==> src/rtl/uart_cmd_decode.sv <==
// -----------------------------------------------------------------------------
// uart_cmd_decode
//
// Byte-level command decoder placed behind the UART receiver. Each received
// byte (rx_data qualified by the one-cycle po_flag strobe) is interpreted:
//   - WR_CMD opens a write frame. The next WR_LEN bytes are pushed into the
//     SDRAM write FIFO, and then wr_trig pulses.
//   - RD_CMD outside a frame pulses rd_trig.
//   - Any other byte outside a frame is ignored.
// A write frame that stalls for TIMEOUT clocks between bytes is abandoned,
// and frame_err pulses.
//
// Ports
//   sclk           in   system clock
//   s_rst_n        in   asynchronous active-low reset
//   rx_data[7:0]   in   received byte, valid with po_flag
//   po_flag        in   one-cycle byte-valid strobe
//   wfifo_wr_en    out  write-FIFO push strobe, one cycle per payload byte
//   wfifo_wr_data  out  payload byte; holds the last pushed value
//   wr_trig        out  one-cycle pulse: a full write frame was delivered
//   rd_trig        out  one-cycle pulse: a read command was received
//   frame_err      out  one-cycle pulse: a write frame was aborted by timeout
//
// All outputs are registered.
// -----------------------------------------------------------------------------
module uart_cmd_decode #(
    parameter logic [7:0]  WR_CMD  = 8'h55,
    parameter logic [7:0]  RD_CMD  = 8'hAA,
    parameter int unsigned WR_LEN  = 4,      // 1..255
    parameter int unsigned TIMEOUT = 52080   // 1..65535
) (
    input  logic       sclk,
    input  logic       s_rst_n,
    input  logic [7:0] rx_data,
    input  logic       po_flag,
    output logic       wfifo_wr_en,
    output logic [7:0] wfifo_wr_data,
    output logic       wr_trig,
    output logic       rd_trig,
    output logic       frame_err
);

    localparam logic [7:0]  LAST_IDX = 8'(WR_LEN - 1);
    localparam logic [15:0] TMO_LAST = 16'(TIMEOUT - 1);

    typedef enum logic [0:0] {
        IDLE    = 1'b0,
        WR_DATA = 1'b1
    } state_t;

    state_t      state, state_nxt;
    logic [7:0]  byte_cnt, byte_cnt_nxt;
    logic [15:0] tmo_cnt, tmo_cnt_nxt;

    // wr_pend marks the final payload byte. It is delayed by one more register
    // so that wr_trig follows the last FIFO push by exactly one cycle.
    logic        wr_pend, wr_pend_nxt;

    logic        wr_en_nxt;
    logic [7:0]  wr_data_nxt;
    logic        rd_trig_nxt;
    logic        frame_err_nxt;

    // -------------------------------------------------------------------------
    // Next-state and next-output logic
    // -------------------------------------------------------------------------
    always_comb begin
        // NOTE: every signal gets a default before the case statement. A path
        // that leaves a signal unassigned would infer a latch.
        state_nxt     = state;
        byte_cnt_nxt  = byte_cnt;
        tmo_cnt_nxt   = tmo_cnt;
        wr_pend_nxt   = 1'b0;
        wr_en_nxt     = 1'b0;
        wr_data_nxt   = wfifo_wr_data;   // hold the last pushed byte
        rd_trig_nxt   = 1'b0;
        frame_err_nxt = 1'b0;

        case (state)
            IDLE: begin
                tmo_cnt_nxt = '0;
                if (po_flag) begin
                    if (rx_data == WR_CMD) begin
                        state_nxt    = WR_DATA;
                        byte_cnt_nxt = '0;
                    end else if (rx_data == RD_CMD) begin
                        rd_trig_nxt = 1'b1;
                    end
                end
            end

            WR_DATA: begin
                if (po_flag) begin
                    // Inside a frame, every byte is payload, command values
                    // included. A byte that arrives on the expiry cycle takes
                    // priority over the timeout.
                    wr_en_nxt    = 1'b1;
                    wr_data_nxt  = rx_data;
                    byte_cnt_nxt = byte_cnt + 8'd1;
                    tmo_cnt_nxt  = '0;
                    if (byte_cnt == LAST_IDX) begin
                        state_nxt   = IDLE;
                        wr_pend_nxt = 1'b1;
                    end
                end else if (tmo_cnt == TMO_LAST) begin
                    // Abandon the frame. Bytes already pushed stay in the FIFO.
                    state_nxt     = IDLE;
                    tmo_cnt_nxt   = '0;
                    frame_err_nxt = 1'b1;
                end else begin
                    tmo_cnt_nxt = tmo_cnt + 16'd1;
                end
            end

            default: state_nxt = IDLE;
        endcase
    end

    // -------------------------------------------------------------------------
    // State and output registers
    // -------------------------------------------------------------------------
    // NOTE: an asynchronous reset clears everything at once. That includes
    // wr_pend, so a wr_trig still in flight is dropped.
    always_ff @(posedge sclk or negedge s_rst_n) begin
        if (!s_rst_n) begin
            state         <= IDLE;
            byte_cnt      <= '0;
            tmo_cnt       <= '0;
            wr_pend       <= 1'b0;
            wfifo_wr_en   <= 1'b0;
            wfifo_wr_data <= 8'h00;
            wr_trig       <= 1'b0;
            rd_trig       <= 1'b0;
            frame_err     <= 1'b0;
        end else begin
            // NOTE: use non-blocking assignments so that every register samples
            // pre-edge values. Blocking assignments here would let one
            // register's new value leak into the next register's input.
            state         <= state_nxt;
            byte_cnt      <= byte_cnt_nxt;
            tmo_cnt       <= tmo_cnt_nxt;
            wr_pend       <= wr_pend_nxt;
            wfifo_wr_en   <= wr_en_nxt;
            wfifo_wr_data <= wr_data_nxt;
            wr_trig       <= wr_pend;
            rd_trig       <= rd_trig_nxt;
            frame_err     <= frame_err_nxt;
        end
    end

endmodule

==> config.mk <==
export PLATFORM = asap7
export DESIGN_NAME = uart_cmd_decode
export DESIGN_NICKNAME = d
export VERILOG_FILES = /design/src/rtl/uart_cmd_decode.sv
export SDC_FILE = /design/constraint.sdc
export NUM_CORES = 1
export LEC_CHECK = 0
export CAP_MARGIN = 20
export CORE_MARGIN = 1
export CORE_UTILIZATION = 55
export CORNER = BC
export CTS_BUF_LIST = BUFx4_ASAP7_75t_R BUFx8_ASAP7_75t_R BUFx16f_ASAP7_75t_R
export DETAILED_ROUTE_END_ITERATION = 16
export DONT_BUFFER_PORTS = 1
export GPL_TIMING_DRIVEN = 0
export PLACE_DENSITY = 0.79
export SYNTH_ARGS = -nofsm -noshare
export SYNTH_HDL_FRONTEND = slang
export SYNTH_SLANG_ARGS = --single-unit
==> constraint.sdc <==
# times in ps, capacitances in fF
create_clock -name sclk -period 240 [get_ports sclk]
set_input_delay 0 -clock sclk [delete_from_list [all_inputs] [get_ports sclk]]
set_output_delay 0 -clock sclk [all_outputs]
set_load 1 [all_outputs]
==> reports/qor.yml, run 1 <==
clocking:
  cts_hold_buffers: 33
  numCtsBuffers: 5
  path_clk_slew_ps: 16
  cts_tree: "built"
  ctsResizeCount: 0
  cts_sinks: 38
  cts_buffer_depth: 2
  cts_max_level: 2
  root_buffer: "BUFx4"
  postCtsSetupBuffers: 0
  clk_latency_ps: 41
power_and_ir_drop:
  power_density_mw_per_mm2: 15260
  leakagePower_nw: 15.31
  peakVddDrop_uv: 3145
  power_switching_w: 0.0001631
  p_sw_share_pct: 31.61
  pwr-share-clk_pct: 30.1
  combinationalPowerShare_pct: 25.5
  internal_power_w: 0.0003528
  power_frac_seq_pct: 44.4
yosys:
  syn-instance-count: 180
  synth_warnings: 1
  synthFlopType: "DFFASRHQNx1"
  synthDistinctLibCells: 31
  syn_avg_cell_area_sq_um: 0.1527
  ys_ff_latch: 38
  synth_area_leader_cell: "DFFASRHQNx1"
  yosysSeqAreaShare_pct: 52.41
  yosys-top-cells-area: "DFFASRHQNx1, AND3x1, NAND2x1"
  async_reset_ff_share_pct: 100.0
  yosysTopAreaCellShare_pct: 52.41
  syn_area_sq_um: 27.48
routing:
  dr.first_iter.drc_count: 35
  wl_per_cell_um: 1.539
  drt-vias-per-instance: 6.179
  routed_wl_um: 474
  ant_nets: 0
  dr.pass1.iters: 3
  vias: 1903
  drc: 0
sta:
  finClkSkew_ps: 2.845
  rsz0062_at_grt: "false"
  fin_setup_tns_ps: 0
  worst_pin_slew_ps: 121.4
  max_freq_ghz: 5.104
  fin_hold_ws_ps: -0.01787
  fin_crit_ps: 195.9
  maxSlewViolCount: 0
  relSlewSlack_pct: 62.06
  min_period_over_period_pct: 81.64
  final-hold-violation-count: 1
  setup_violations: 0
place:
  routabilityCongestion: 0.5037
  portBuffers: 0
  place_hpwl_um: 325
  dp_cells: 267
critical_path:
  cp_num_cells: 5
  worstSetupEndpoint: "tmo_cnt[10]"
  crit_path_start: "tmo_cnt[1]"
  critPathArrivalTime_ps: 225
  cp.required_ps: 269
  reg2regPathDepth: 5
  crit_slowest_cell: "DFFASRHQNx1"
  cp_slowest_stage_delay_ps: 53
  end_kind: "register"
  cp_num_buf_inv: 1
  reg2reg_slack_ps: 44
  cp_cell_sequence: "OR5x1 -> BUFx3 -> OR3x2 -> XOR2x2 -> AND2x4"
  crit_type: "register to register"
  r2r-start: "tmo_cnt[1]"
  setup.worst_path.start_class: "register"
  critPathTopFamily: "simple AND/OR/NAND/NOR gates"
  r2r-end: "tmo_cnt[10]"
  worst-path-max-fanout: 8
grt:
  overflow: 0
  grt_util_all_layers_pct: 7.829
  grt_pass1_vias: 1780
  grt_pass1_wl_um: 792
  grt_start_max_net_pins: 39
floorplan:
  fp.dieH_um: 9.068
  io_pins: 23
  core_area_sq_um: 47.39
  dieArea_sq_um: 82.23
  start_util_pct: 58.00
  num_rows: 25
  die_w_um: 9.068
finish:
  diodes: 0
  fin_cells: 308
  drive_above_1_share_pct: 31.01
  n_fill_cell: 275
  post-route-util_pct: 71.35
  nets: 268
  final_cell_mix: "DFFASRHQNx1, TIEHIx1, BUFx2"
  areaGrowthSynthToFinish_pct: 23.03
min_path:
  hold_path_class: "input port to asynchronous set/reset pin"
flow_run:
  drv_cap: 0
status:
  violations: "negative hold slack"
  outcome: "finished with violations"
logic make-up (layout without fill, tap and decap cells):
kind of cell	Yosys count	after routing	synth area share, %
compound gates	28	28	11.88
xor+xnor	4	4	2.334
buf+inv	29	70	5.570
flops	38	38	52.41
other cells	1	38	0.1592
simple gates	80	80	27.64
final cells by class:
type | instances | area [sq um] | share of cell area (%)
inverter | 24 | 1.064 | 3.148
timing repair buffer | 33 | 2.406 | 7.115
buffer | 5 | 0.4666 | 1.380
clock buffer | 7 | 0.7873 | 2.329
multi-input combinational | 112 | 11.50 | 34.02
sequential | 38 | 14.41 | 42.60
tie | 38 | 1.662 | 4.916
tap | 50 | 1.458 | 4.312
clock inverter | 1 | 0.05832 | 0.1725
synth_stat cells, types with 3 or more instances:
cell and number:
AND2x2 7, NOR2x1 3, OA21x2 3, AND3x1 20, OR2x2 7, NAND2x1 14
OR4x1 4, OR5x1 5, INVx1 23, OAI21x1 9, AO21x1 9, XOR2x2 4
DFFASRHQNx1 38, OR3x1 8
sequential cells by signal, summed over array words and instances, names as in the netlist:
name / count
frame_err: 1
wr_trig: 1
byte_cnt: 8
wr_pend: 1
wfifo_wr_data: 8
wfifo_wr_en: 1
rd_trig: 1
tmo_cnt: 16
state: 1
power by group through the flow:
| stage | combinational [W] | clock (W) | sequential (W) |
|---|---|---|---|
| floorplan | 0.0000890 | 0 | 0.000232 |
| global placement | 0.0000967 | 0 | 0.000234 |
| detailed placement | 0.0000988 | 0 | 0.000234 |
| CTS | 0.000131 | 0.000157 | 0.000229 |
| global route | 0.000137 | 0.000164 | 0.000231 |
| finish | 0.000132 | 0.000155 | 0.000229 |
through the flow:
stage                     power [W]  hold slack (ps)  cell area, sq um  setup slack (ps)
after global routing      0.0005316           0.7452             33.81             39.67
after global placement    0.0003303           -16.27             30.56             46.91
after floorplan           0.0003205           -16.90             29.10             54.15
after CTS                 0.0005171            1.268             33.81             44.61
final                     0.0005159         -0.01787             33.81             44.07
after detailed placement  0.0003326           -16.32             30.56             48.14
worst reg2reg max path, stage by stage (launching register included):
cell and delay [ps]:
DFFASRHQNx1 53, OR5x1 36, BUFx3 19, OR3x2 34, XOR2x2 28, AND2x4 13
worst min-delay path by stage:
| stage | from | end | slack (ps) |
|---|---|---|---|
| after floorplan | s_rst_n | byte_cnt[0] | -17 |
| after global placement | s_rst_n | wfifo_wr_data[6] | -16 |
| after detailed placement | s_rst_n | wfifo_wr_data[6] | -16 |
| after CTS | rx_data[7] | state | 1 |
| after global routing | rx_data[7] | wfifo_wr_data[7] | 0.7 |
| final | s_rst_n | wfifo_wr_data[1] | -0.02 |
routing by layer:
| layer | vias up | routed length [um] | global-route usage, % |
|---|---|---|---|
| M1 | 730 | - | - |
| M2 | 1033 | 171 | 16.87 |
| M3 | 126 | 226 | 15.64 |
| M4 | 14 | 63 | 3.309 |
| M5 | 0 | 13 | 2.543 |
| M6 | 0 | 0 | 0 |
| M7 | - | 0 | 0 |
Note: power is estimated with default switching activity, not from simulation.
==> run 2, diff against run 1 <==
--- a/config.mk
+++ b/config.mk
@@ -5,6 +5,7 @@
 export SDC_FILE = /design/constraint.sdc
 export NUM_CORES = 1
 export LEC_CHECK = 0
+export ABC_AREA = 1
 export CAP_MARGIN = 20
 export CORE_MARGIN = 1
 export CORE_UTILIZATION = 55
@@ -13,7 +14,7 @@
 export DETAILED_ROUTE_END_ITERATION = 16
 export DONT_BUFFER_PORTS = 1
 export GPL_TIMING_DRIVEN = 0
-export PLACE_DENSITY = 0.79
+export PLACE_DENSITY = 0.82
 export SYNTH_ARGS = -nofsm -noshare
 export SYNTH_HDL_FRONTEND = slang
 export SYNTH_SLANG_ARGS = --single-unit
==> constraint.sdc (replaced) <==
# times in ps, capacitances in fF
create_clock -name sclk -period 179 [get_ports sclk]
set_input_delay 0 -clock sclk [delete_from_list [all_inputs] [get_ports sclk]]
set_output_delay 0 -clock sclk [all_outputs]
set_load 1 [all_outputs]
==> run 2 against run 1 <==
Effect of this change:
- critical endpoint is now tmo_cnt[2]
- maximum frequency up 11%
- global-route usage up 0.14 points
- sequential power up 58%
- setup slack worse by 42 ps
- critical path depth up 1
- cell area up 19%
- synthesized cell count up 30%
- non-clock buffer count up 18
- total power up 70%
- largest power group unchanged
- critical path type unchanged
- highest routed layer unchanged
- sequential share of layout area down 6.8 points
- count of clock-buffer cells in the layout down 1
- the run now ends clean
==> reports/qor.yml, run 2 <==
clocking:
  clk_latency_ps: 43  # was 41 ps
  cts_sinks: 38  # unchanged
  cts_buffer_depth: 2  # unchanged
  path_clk_slew_ps: 19  # was 16 ps
  cts_tree: "built"  # unchanged
  numCtsBuffers: 5  # unchanged
  root_buffer: "BUFx4"  # unchanged
  cts_max_level: 2  # unchanged
routing:
  vias: 2300  # was 1903
  routed_wl_um: 561  # was 474 um
  drc: 0  # unchanged
  dr.first_iter.drc_count: 73  # was 35
  drt-vias-per-instance: 6.005  # was 6.179
  wl_per_cell_um: 1.465  # was 1.539 um
  dr.pass1.iters: 4  # was 3
  ant_nets: 0  # unchanged
sta:
  fin_setup_tns_ps: 0  # unchanged
  min_period_over_period_pct: 98.94  # was 81.64%
  max_freq_ghz: 5.647  # was 5.104 GHz
  final-hold-violation-count: 0  # was 1
  fin_crit_ps: 177.1  # was 195.9 ps
  worst_pin_slew_ps: 121.0  # was 121.4 ps
  setup_violations: 0  # unchanged
  relSlewSlack_pct: 62.18  # was 62.06%
  finClkSkew_ps: 3.442  # was 2.845 ps
  maxSlewViolCount: 0  # unchanged
floorplan:
  start_util_pct: 56.23  # was 58.00%
  io_pins: 23  # unchanged
  core_area_sq_um: 57.56  # was 47.39 sq um
  die_w_um: 9.671  # was 9.068 um
  dieArea_sq_um: 93.53  # was 82.23 sq um
  fp.dieH_um: 9.671  # was 9.068 um
  num_rows: 28  # was 25
finish:
  areaGrowthSynthToFinish_pct: 24.23  # was 23.03%
  diodes: 0  # unchanged
  final_cell_mix: "BUFx2, DFFASRHQNx1, TIEHIx1"  # was DFFASRHQNx1, TIEHIx1, BUFx2
  final_common_cell: "BUFx2"
  fin_area_sq_um: 40.21  # was 33.81 sq um
  top_register: "tmo_cnt"  # unchanged
  largest_reg_flops: 16  # unchanged
  nets: 337  # was 268
  top_regs: "tmo_cnt (16), byte_cnt (8), wfifo_wr_data (8)"  # unchanged
  drive_above_1_share_pct: 29.05  # was 31.01%
critical_path:
  critPathTopFamily: "simple AND/OR/NAND/NOR gates"  # unchanged
  cp.required_ps: 208  # was 269 ps
  r2r-start: "tmo_cnt[8]"  # was tmo_cnt[1]
  worst-path-max-fanout: 10  # was 8
  cp_slowest_stage_delay_ps: 55  # was 53 ps
  cp_num_buf_inv: 1  # unchanged
  critPathArrivalTime_ps: 206  # was 225 ps
  cp_cell_sequence: "NOR2x2 -> NAND2x1 -> NOR3x1 -> AOI21x1 -> BUFx6f -> AND3x4"  # was OR5x1 -> BUFx3 -> OR3x2 -> XOR2x2 -> AND2x4
  crit_type: "register to register"  # unchanged
  setup.worst_path.start_class: "register"  # unchanged
  crit_path_start: "tmo_cnt[8]"  # was tmo_cnt[1]
  end_kind: "register"  # unchanged
  crit_slowest_cell: "DFFASRHQNx1"  # unchanged
yosys:
  netlist_top_cells_count: "DFFASRHQNx1, INVx1, NOR2x1"  # was DFFASRHQNx1, INVx1, AND3x1
  yosysTopAreaCellShare_pct: 44.50  # was 52.41%
  synth_warnings: 1  # unchanged
  syn_avg_cell_area_sq_um: 0.1383  # was 0.1527 sq um
  syn_area_sq_um: 32.37  # was 27.48 sq um
  synthFlopType: "DFFASRHQNx1"  # unchanged
  async_reset_ff_share_pct: 100.0  # unchanged
  yosysSeqAreaShare_pct: 44.50  # was 52.41%
  yosys-top-cells-area: "DFFASRHQNx1, NOR2x1, NAND2x1"  # was DFFASRHQNx1, AND3x1, NAND2x1
  synth_area_leader_cell: "DFFASRHQNx1"  # unchanged
  synthDistinctLibCells: 26  # was 31
  syn-instance-count: 234  # was 180
  ys_ff_latch: 38  # unchanged
place:
  placed_area_sq_um: 35.62  # was 30.56 sq um
  portBuffers: 0  # unchanged
  place_hpwl_um: 360.4  # was 325 um
  routabilityCongestion: 0.5372  # was 0.5037
grt:
  overflow: 0  # unchanged
  grt_pass1_wl_um: 938  # was 792 um
  grt_start_max_net_pins: 39  # unchanged
  grt_pass1_vias: 2188  # was 1780
  grt_util_all_layers_pct: 7.970  # was 7.829%
min_path:
  hold_path_class: "input port to asynchronous set/reset pin"  # unchanged
power_and_ir_drop:
  peakVddDrop_uv: 6412  # was 3145 uV
  power_density_mw_per_mm2: 21800  # was 15260 mW/mm^2
  power_w: 0.0008767  # was 0.0005159 W
  leakagePower_nw: 18.98  # was 15.31 nW
status:
  outcome: "completed"  # was finished with violations
flow_run:
  drv_cap: 0  # unchanged
==> run 2: cell families (layout without fill, tap and decap cells) <==
kind of cell    Yosys count  in the layout  synth area share (%)
simple gates            111            111                 35.63
flops                    38             38                 44.50
other cells               1             38                0.1351
xor+xnor                  2              2                0.9910
buf+inv                  48            104                 7.613
compound gates           34             34                 11.13
==> run 2: power breakdown <==
| part | internal, W | leakage, nW | total [W] | switching [W] |
|---|---|---|---|---|
| registers | 0.000311 | 3.97 | 0.000362 | 0.0000511 |
| clock network | 0.0000974 | 0.631 | 0.000211 | 0.000113 |
| logic | 0.000146 | 14.4 | 0.000304 | 0.000158 |
==> run 2: path summary, 6_finish.rpt <==
kind	endpoint	slack, ps	cells after the start
max in group asynchronous	wfifo_wr_data[4]	153	3
worst max register to register	tmo_cnt[2]	2	6
min in group sclk	rd_trig	7	5
worst min register to register	wr_trig	28	1
worst max-delay path	tmo_cnt[2]	2	6
worst min-delay path	wfifo_wr_data[0]	2	3
==> run 2: layout make-up <==
| cell class | count | area, sq um |
|---|---|---|
| Inverter | 40 | 1.793 |
| Fill cell | 282 | 17.35 |
| Clock buffer | 6 | 0.6853 |
| Tie cell | 38 | 1.662 |
| Timing Repair Buffer | 48 | 3.689 |
| Clock inverter | 2 | 0.1458 |
| Sequential cell | 38 | 14.41 |
| Buffer | 8 | 0.6853 |
| Tap cell | 56 | 1.633 |
| Multi-Input combinational cell | 147 | 15.51 |
==> run 2: stage by stage <==
| step | std cells | hold WS [ps] | setup slack, ps | utilization (%) |
|---|---|---|---|---|
| floorplan | 271 | -16.90 | 7.773 | - |
| global placement | 327 | -16.26 | -0.9216 | 61.88 |
| detailed placement | 327 | -16.31 | -2.438 | 61.88 |
| CTS | 377 | 4.296 | 2.487 | 68.92 |
| global route | 383 | 5.196 | -1.452 | 69.86 |
| finish | 383 | 1.512 | 1.903 | 69.86 |
==> run 2: per-layer routing <==
metal	wire length (um)	share of wire [%]	track usage (%)
M3	288	51	16.53
M6	0	0	0
M4	51	9.1	1.859
M7	0	0	0
M5	36	6.4	3.926
M2	185	33	16.59
==> run 2: what timing repair did <==
action                     4_1_cts  5_1_grt
pin swaps                        1        2
gates resized for setup          1        1
hold buffers                    39        0
hold endpoints to repair        60        0
setup buffers                    3        6
setup endpoints to repair       11       12
==> run 2: worst min-delay path, cell delays in order <==
cell   delay [ps]
BUFx2          10
BUFx2          12
BUFx2          50
==> run 3, diff against run 2 <==
--- a/config.mk
+++ b/config.mk
@@ -6,15 +6,15 @@
 export NUM_CORES = 1
 export LEC_CHECK = 0
 export ABC_AREA = 1
+export BUFFER_PORTS_ARGS = -buffer_cell BUFx2_ASAP7_75t_R
 export CAP_MARGIN = 20
 export CORE_MARGIN = 1
-export CORE_UTILIZATION = 55
+export CORE_UTILIZATION = 54
 export CORNER = BC
 export CTS_BUF_LIST = BUFx4_ASAP7_75t_R BUFx8_ASAP7_75t_R BUFx16f_ASAP7_75t_R
 export DETAILED_ROUTE_END_ITERATION = 16
-export DONT_BUFFER_PORTS = 1
 export GPL_TIMING_DRIVEN = 0
-export PLACE_DENSITY = 0.82
+export PLACE_DENSITY = 0.84
 export SYNTH_ARGS = -nofsm -noshare
 export SYNTH_HDL_FRONTEND = slang
 export SYNTH_SLANG_ARGS = --single-unit
==> constraint.sdc (replaced) <==
# times in ps, capacitances in fF
create_clock -name sclk -period 179 [get_ports sclk]
set_input_delay 53.7 -clock sclk [delete_from_list [all_inputs] [get_ports sclk]]
set_output_delay 53.7 -clock sclk [all_outputs]
set_load 1 [all_outputs]
==> run 3 against run 2 <==
Effect of this change:
- die area increased by 1.5%
- clock skew shrank 0.83 ps
- register-to-register slack better by 2 ps
- sequential power about the same
- total power fell by 0.54%
- critical path depth increased by 1
- maximum frequency grew 0.95%
- clock power about the same
- cell count decreased by 3.7%
- via count fell by 7.3%
- largest power group unchanged
==> reports/qor.yml, run 3 (synthesis results as in run 2) <==
routing:
  wl_m4_um: 32  # was 51 um
  wl_m2_um: 193  # was 185 um
  dr.first_iter.drc_count: 47  # was 73
  wl_m3_um: 282  # was 288 um
  drt-vias-per-instance: 5.778  # was 6.005
  routed_wl_um: 522  # was 561 um
  ant_nets: 0  # unchanged
  drc: 0  # unchanged
  dr.pass1.iters: 2  # was 4
  wl_per_cell_um: 1.415  # was 1.465 um
  vias: 2132  # was 2300
status:
  outcome: "completed"  # unchanged
power_and_ir_drop:
  combinationalPowerShare_pct: 34.2  # was 34.7%
  p_sw_share_pct: 35.77  # was 36.81%
  internal_power_w: 0.0005600  # was 0.0005539 W
  pwr-share-clk_pct: 24.2  # was 24.0%
  power_density_mw_per_mm2: 22260  # was 21800 mW/mm^2
  power_w: 0.0008719  # was 0.0008767 W
  leakagePower_nw: 18.33  # was 18.98 nW
  power_switching_w: 0.0003118  # was 0.0003227 W
  power_frac_seq_pct: 41.6  # was 41.3%
  peakVddDrop_uv: 5322  # was 6412 uV
sta:
  final-hold-violation-count: 0  # unchanged
  rsz0062_at_grt: "true"
  worst_pin_slew_ps: 128.0  # was 121.0 ps
  max_freq_ghz: 5.700  # was 5.647 GHz
  maxSlewViolCount: 0  # unchanged
  relSlewSlack_pct: 60.01  # was 62.18%
  fin_crit_ps: 175.4  # was 177.1 ps
  min_period_over_period_pct: 98.01  # was 98.94%
  setup_violations: 0  # unchanged
  finClkSkew_ps: 2.608  # was 3.442 ps
clocking:
  cts_sinks: 38  # unchanged
  cts_max_level: 2  # unchanged
  cts_buffer_depth: 2  # unchanged
  cts_tree: "built"  # unchanged
  root_buffer: "BUFx4"  # unchanged
  clk_latency_ps: 41  # was 43 ps
  cts_hold_buffers: 0  # was 39
  numCtsBuffers: 5  # unchanged
  path_clk_slew_ps: 17  # was 19 ps
floorplan:
  die_w_um: 9.742  # was 9.671 um
  start_util_pct: 55.84  # was 56.23%
  dieArea_sq_um: 94.91  # was 93.53 sq um
  num_rows: 28  # unchanged
  core_area_sq_um: 57.97  # was 57.56 sq um
  fp.dieH_um: 9.742  # was 9.671 um
  io_pins: 23  # unchanged
place:
  portBuffers: 22  # was 0
  dp_cells: 349  # was 327
  place_hpwl_um: 381.4  # was 360.4 um
  routabilityCongestion: 0.5491  # was 0.5372
  placed_area_sq_um: 37.22  # was 35.62 sq um
critical_path:
  critPathArrivalTime_ps: 203  # was 206 ps
  cp_num_buf_inv: 2  # was 1
  crit_path_start: "tmo_cnt[5]"  # was tmo_cnt[8]
  cp_slowest_stage_delay_ps: 50  # was 55 ps
  critPathTopFamily: "simple AND/OR/NAND/NOR gates"  # unchanged
  cp_cell_sequence: "NOR2x1 -> NAND2x1 -> NOR3x1 -> AOI21x1 -> BUFx6f -> BUFx6f -> AND3x4"  # was NOR2x2 -> NAND2x1 -> NOR3x1 -> AOI21x1 -> BUFx6f -> AND3x4
  worst-path-max-fanout: 5  # was 10
  crit_type: "register to register"  # unchanged
  crit_path_frequent_cell: "BUFx6f"
  end_kind: "register"  # unchanged
  cp.required_ps: 207  # was 208 ps
  r2r-start: "tmo_cnt[5]"  # was tmo_cnt[8]
  setup.worst_path.start_class: "register"  # unchanged
  crit_slowest_cell: "DFFASRHQNx1"  # unchanged
finish:
  n_fill_cell: 291  # was 282
  nets: 323  # was 337
  top_regs: "tmo_cnt (16), byte_cnt (8), wfifo_wr_data (8)"  # unchanged
  top_register: "tmo_cnt"  # unchanged
  multi_input_area_sq_um: 15.45  # was 15.51 sq um
  final_cell_mix: "DFFASRHQNx1, TIEHIx1, INVx1"  # was BUFx2, DFFASRHQNx1, TIEHIx1
  areaGrowthSynthToFinish_pct: 21.03  # was 24.23%
  fin_area_sq_um: 39.18  # was 40.21 sq um
  drive_above_1_share_pct: 25.56  # was 29.05%
  seq_area_sq_um: 14.41  # unchanged
  fin_cells: 369  # was 383
  diodes: 0  # unchanged
  largest_reg_flops: 16  # unchanged
min_path:
  hold_start: "rx_data[3]"
  hold_path_class: "input port to register"  # was input port to asynchronous set/reset pin
grt:
  grt_pass1_wl_um: 893  # was 938 um
  grt_util_all_layers_pct: 7.024  # was 7.970%
  grt_pass1_vias: 2039  # was 2188
  grt_start_max_net_pins: 39  # unchanged
  overflow: 0  # unchanged
flow_run:
  drv_cap: 0  # unchanged
run 3: cell count changes in the layout (fill, tap and decap cells not counted):
| cell | before | now |
|---|---|---|
| NOR2x2 | 4 | 3 |
| BUFx4 | 5 | 6 |
| INVx4 | 1 | 0 |
| BUFx2 | 44 | 28 |
| NOR2x1 | 24 | 25 |
| BUFx3 | 10 | 12 |
run 3: path summary, 6_finish.rpt:
path	slack [ps]	to	depth (start not counted)
max in group asynchronous	119	tmo_cnt[2]	1
setup reg to reg	4	tmo_cnt[2]	7
min in group asynchronous	30	tmo_cnt[12]	1
hold reg to reg	29	wr_trig	1
hold / removal	24	rd_trig	2
setup / recovery	4	tmo_cnt[2]	7
run 3: metrics by stage:
step	hold WS, ps	setup TNS, ps	utilization (%)	setup slack, ps
6_report	23.80	0	67.58	3.566
5_1_grt	21.59	-2.355	67.58	-0.8813
4_1_cts	23.21	0	66.60	0.1023
3_5_place_dp	31.76	-183.3	64.21	-17.03
3_3_place_gp	30.98	-166.0	64.21	-15.41
2_1_floorplan	30.83	0	-	7.773
run 3: final cells by class:
| type | instances | area share, % |
|---|---|---|
| Clock inverter | 1 | 0.1489 |
| Tap cell | 56 | 4.168 |
| Tie cell | 38 | 4.243 |
| Inverter | 40 | 4.578 |
| Buffer | 8 | 1.749 |
| Sequential cell | 38 | 36.77 |
| Clock buffer | 7 | 2.010 |
| Multi-Input combinational cell | 147 | 39.45 |
| Timing Repair Buffer | 34 | 6.885 |
run 3: metal layers:
metal / share of wire, % / track usage (%)
M2: 37 / 14.58
M3: 54 / 14.79
M4: 6.1 / 2.446
M5: 2.7 / 2.287
M6: 0 / 0
M7: 0 / 0
run 3: power groups by stage:
| stage | Clock, W | Combinational, W | Sequential [W] |
|---|---|---|---|
| after floorplan | 0 | 0.000215 | 0.000365 |
| after global placement | 0 | 0.000281 | 0.000368 |
| after detailed placement | 0 | 0.000284 | 0.000369 |
| after CTS | 0.000215 | 0.000292 | 0.000363 |
| after global routing | 0.000223 | 0.000312 | 0.000366 |
| final | 0.000211 | 0.000298 | 0.000362 |
run 3: timing repair:
action / CTS / global route
setup endpoints to repair: 10 / 10
setup buffers: 6 / 5
pin swaps: 3 / 2
gates cloned: 0 / 1
resized for setup: 1 / 0
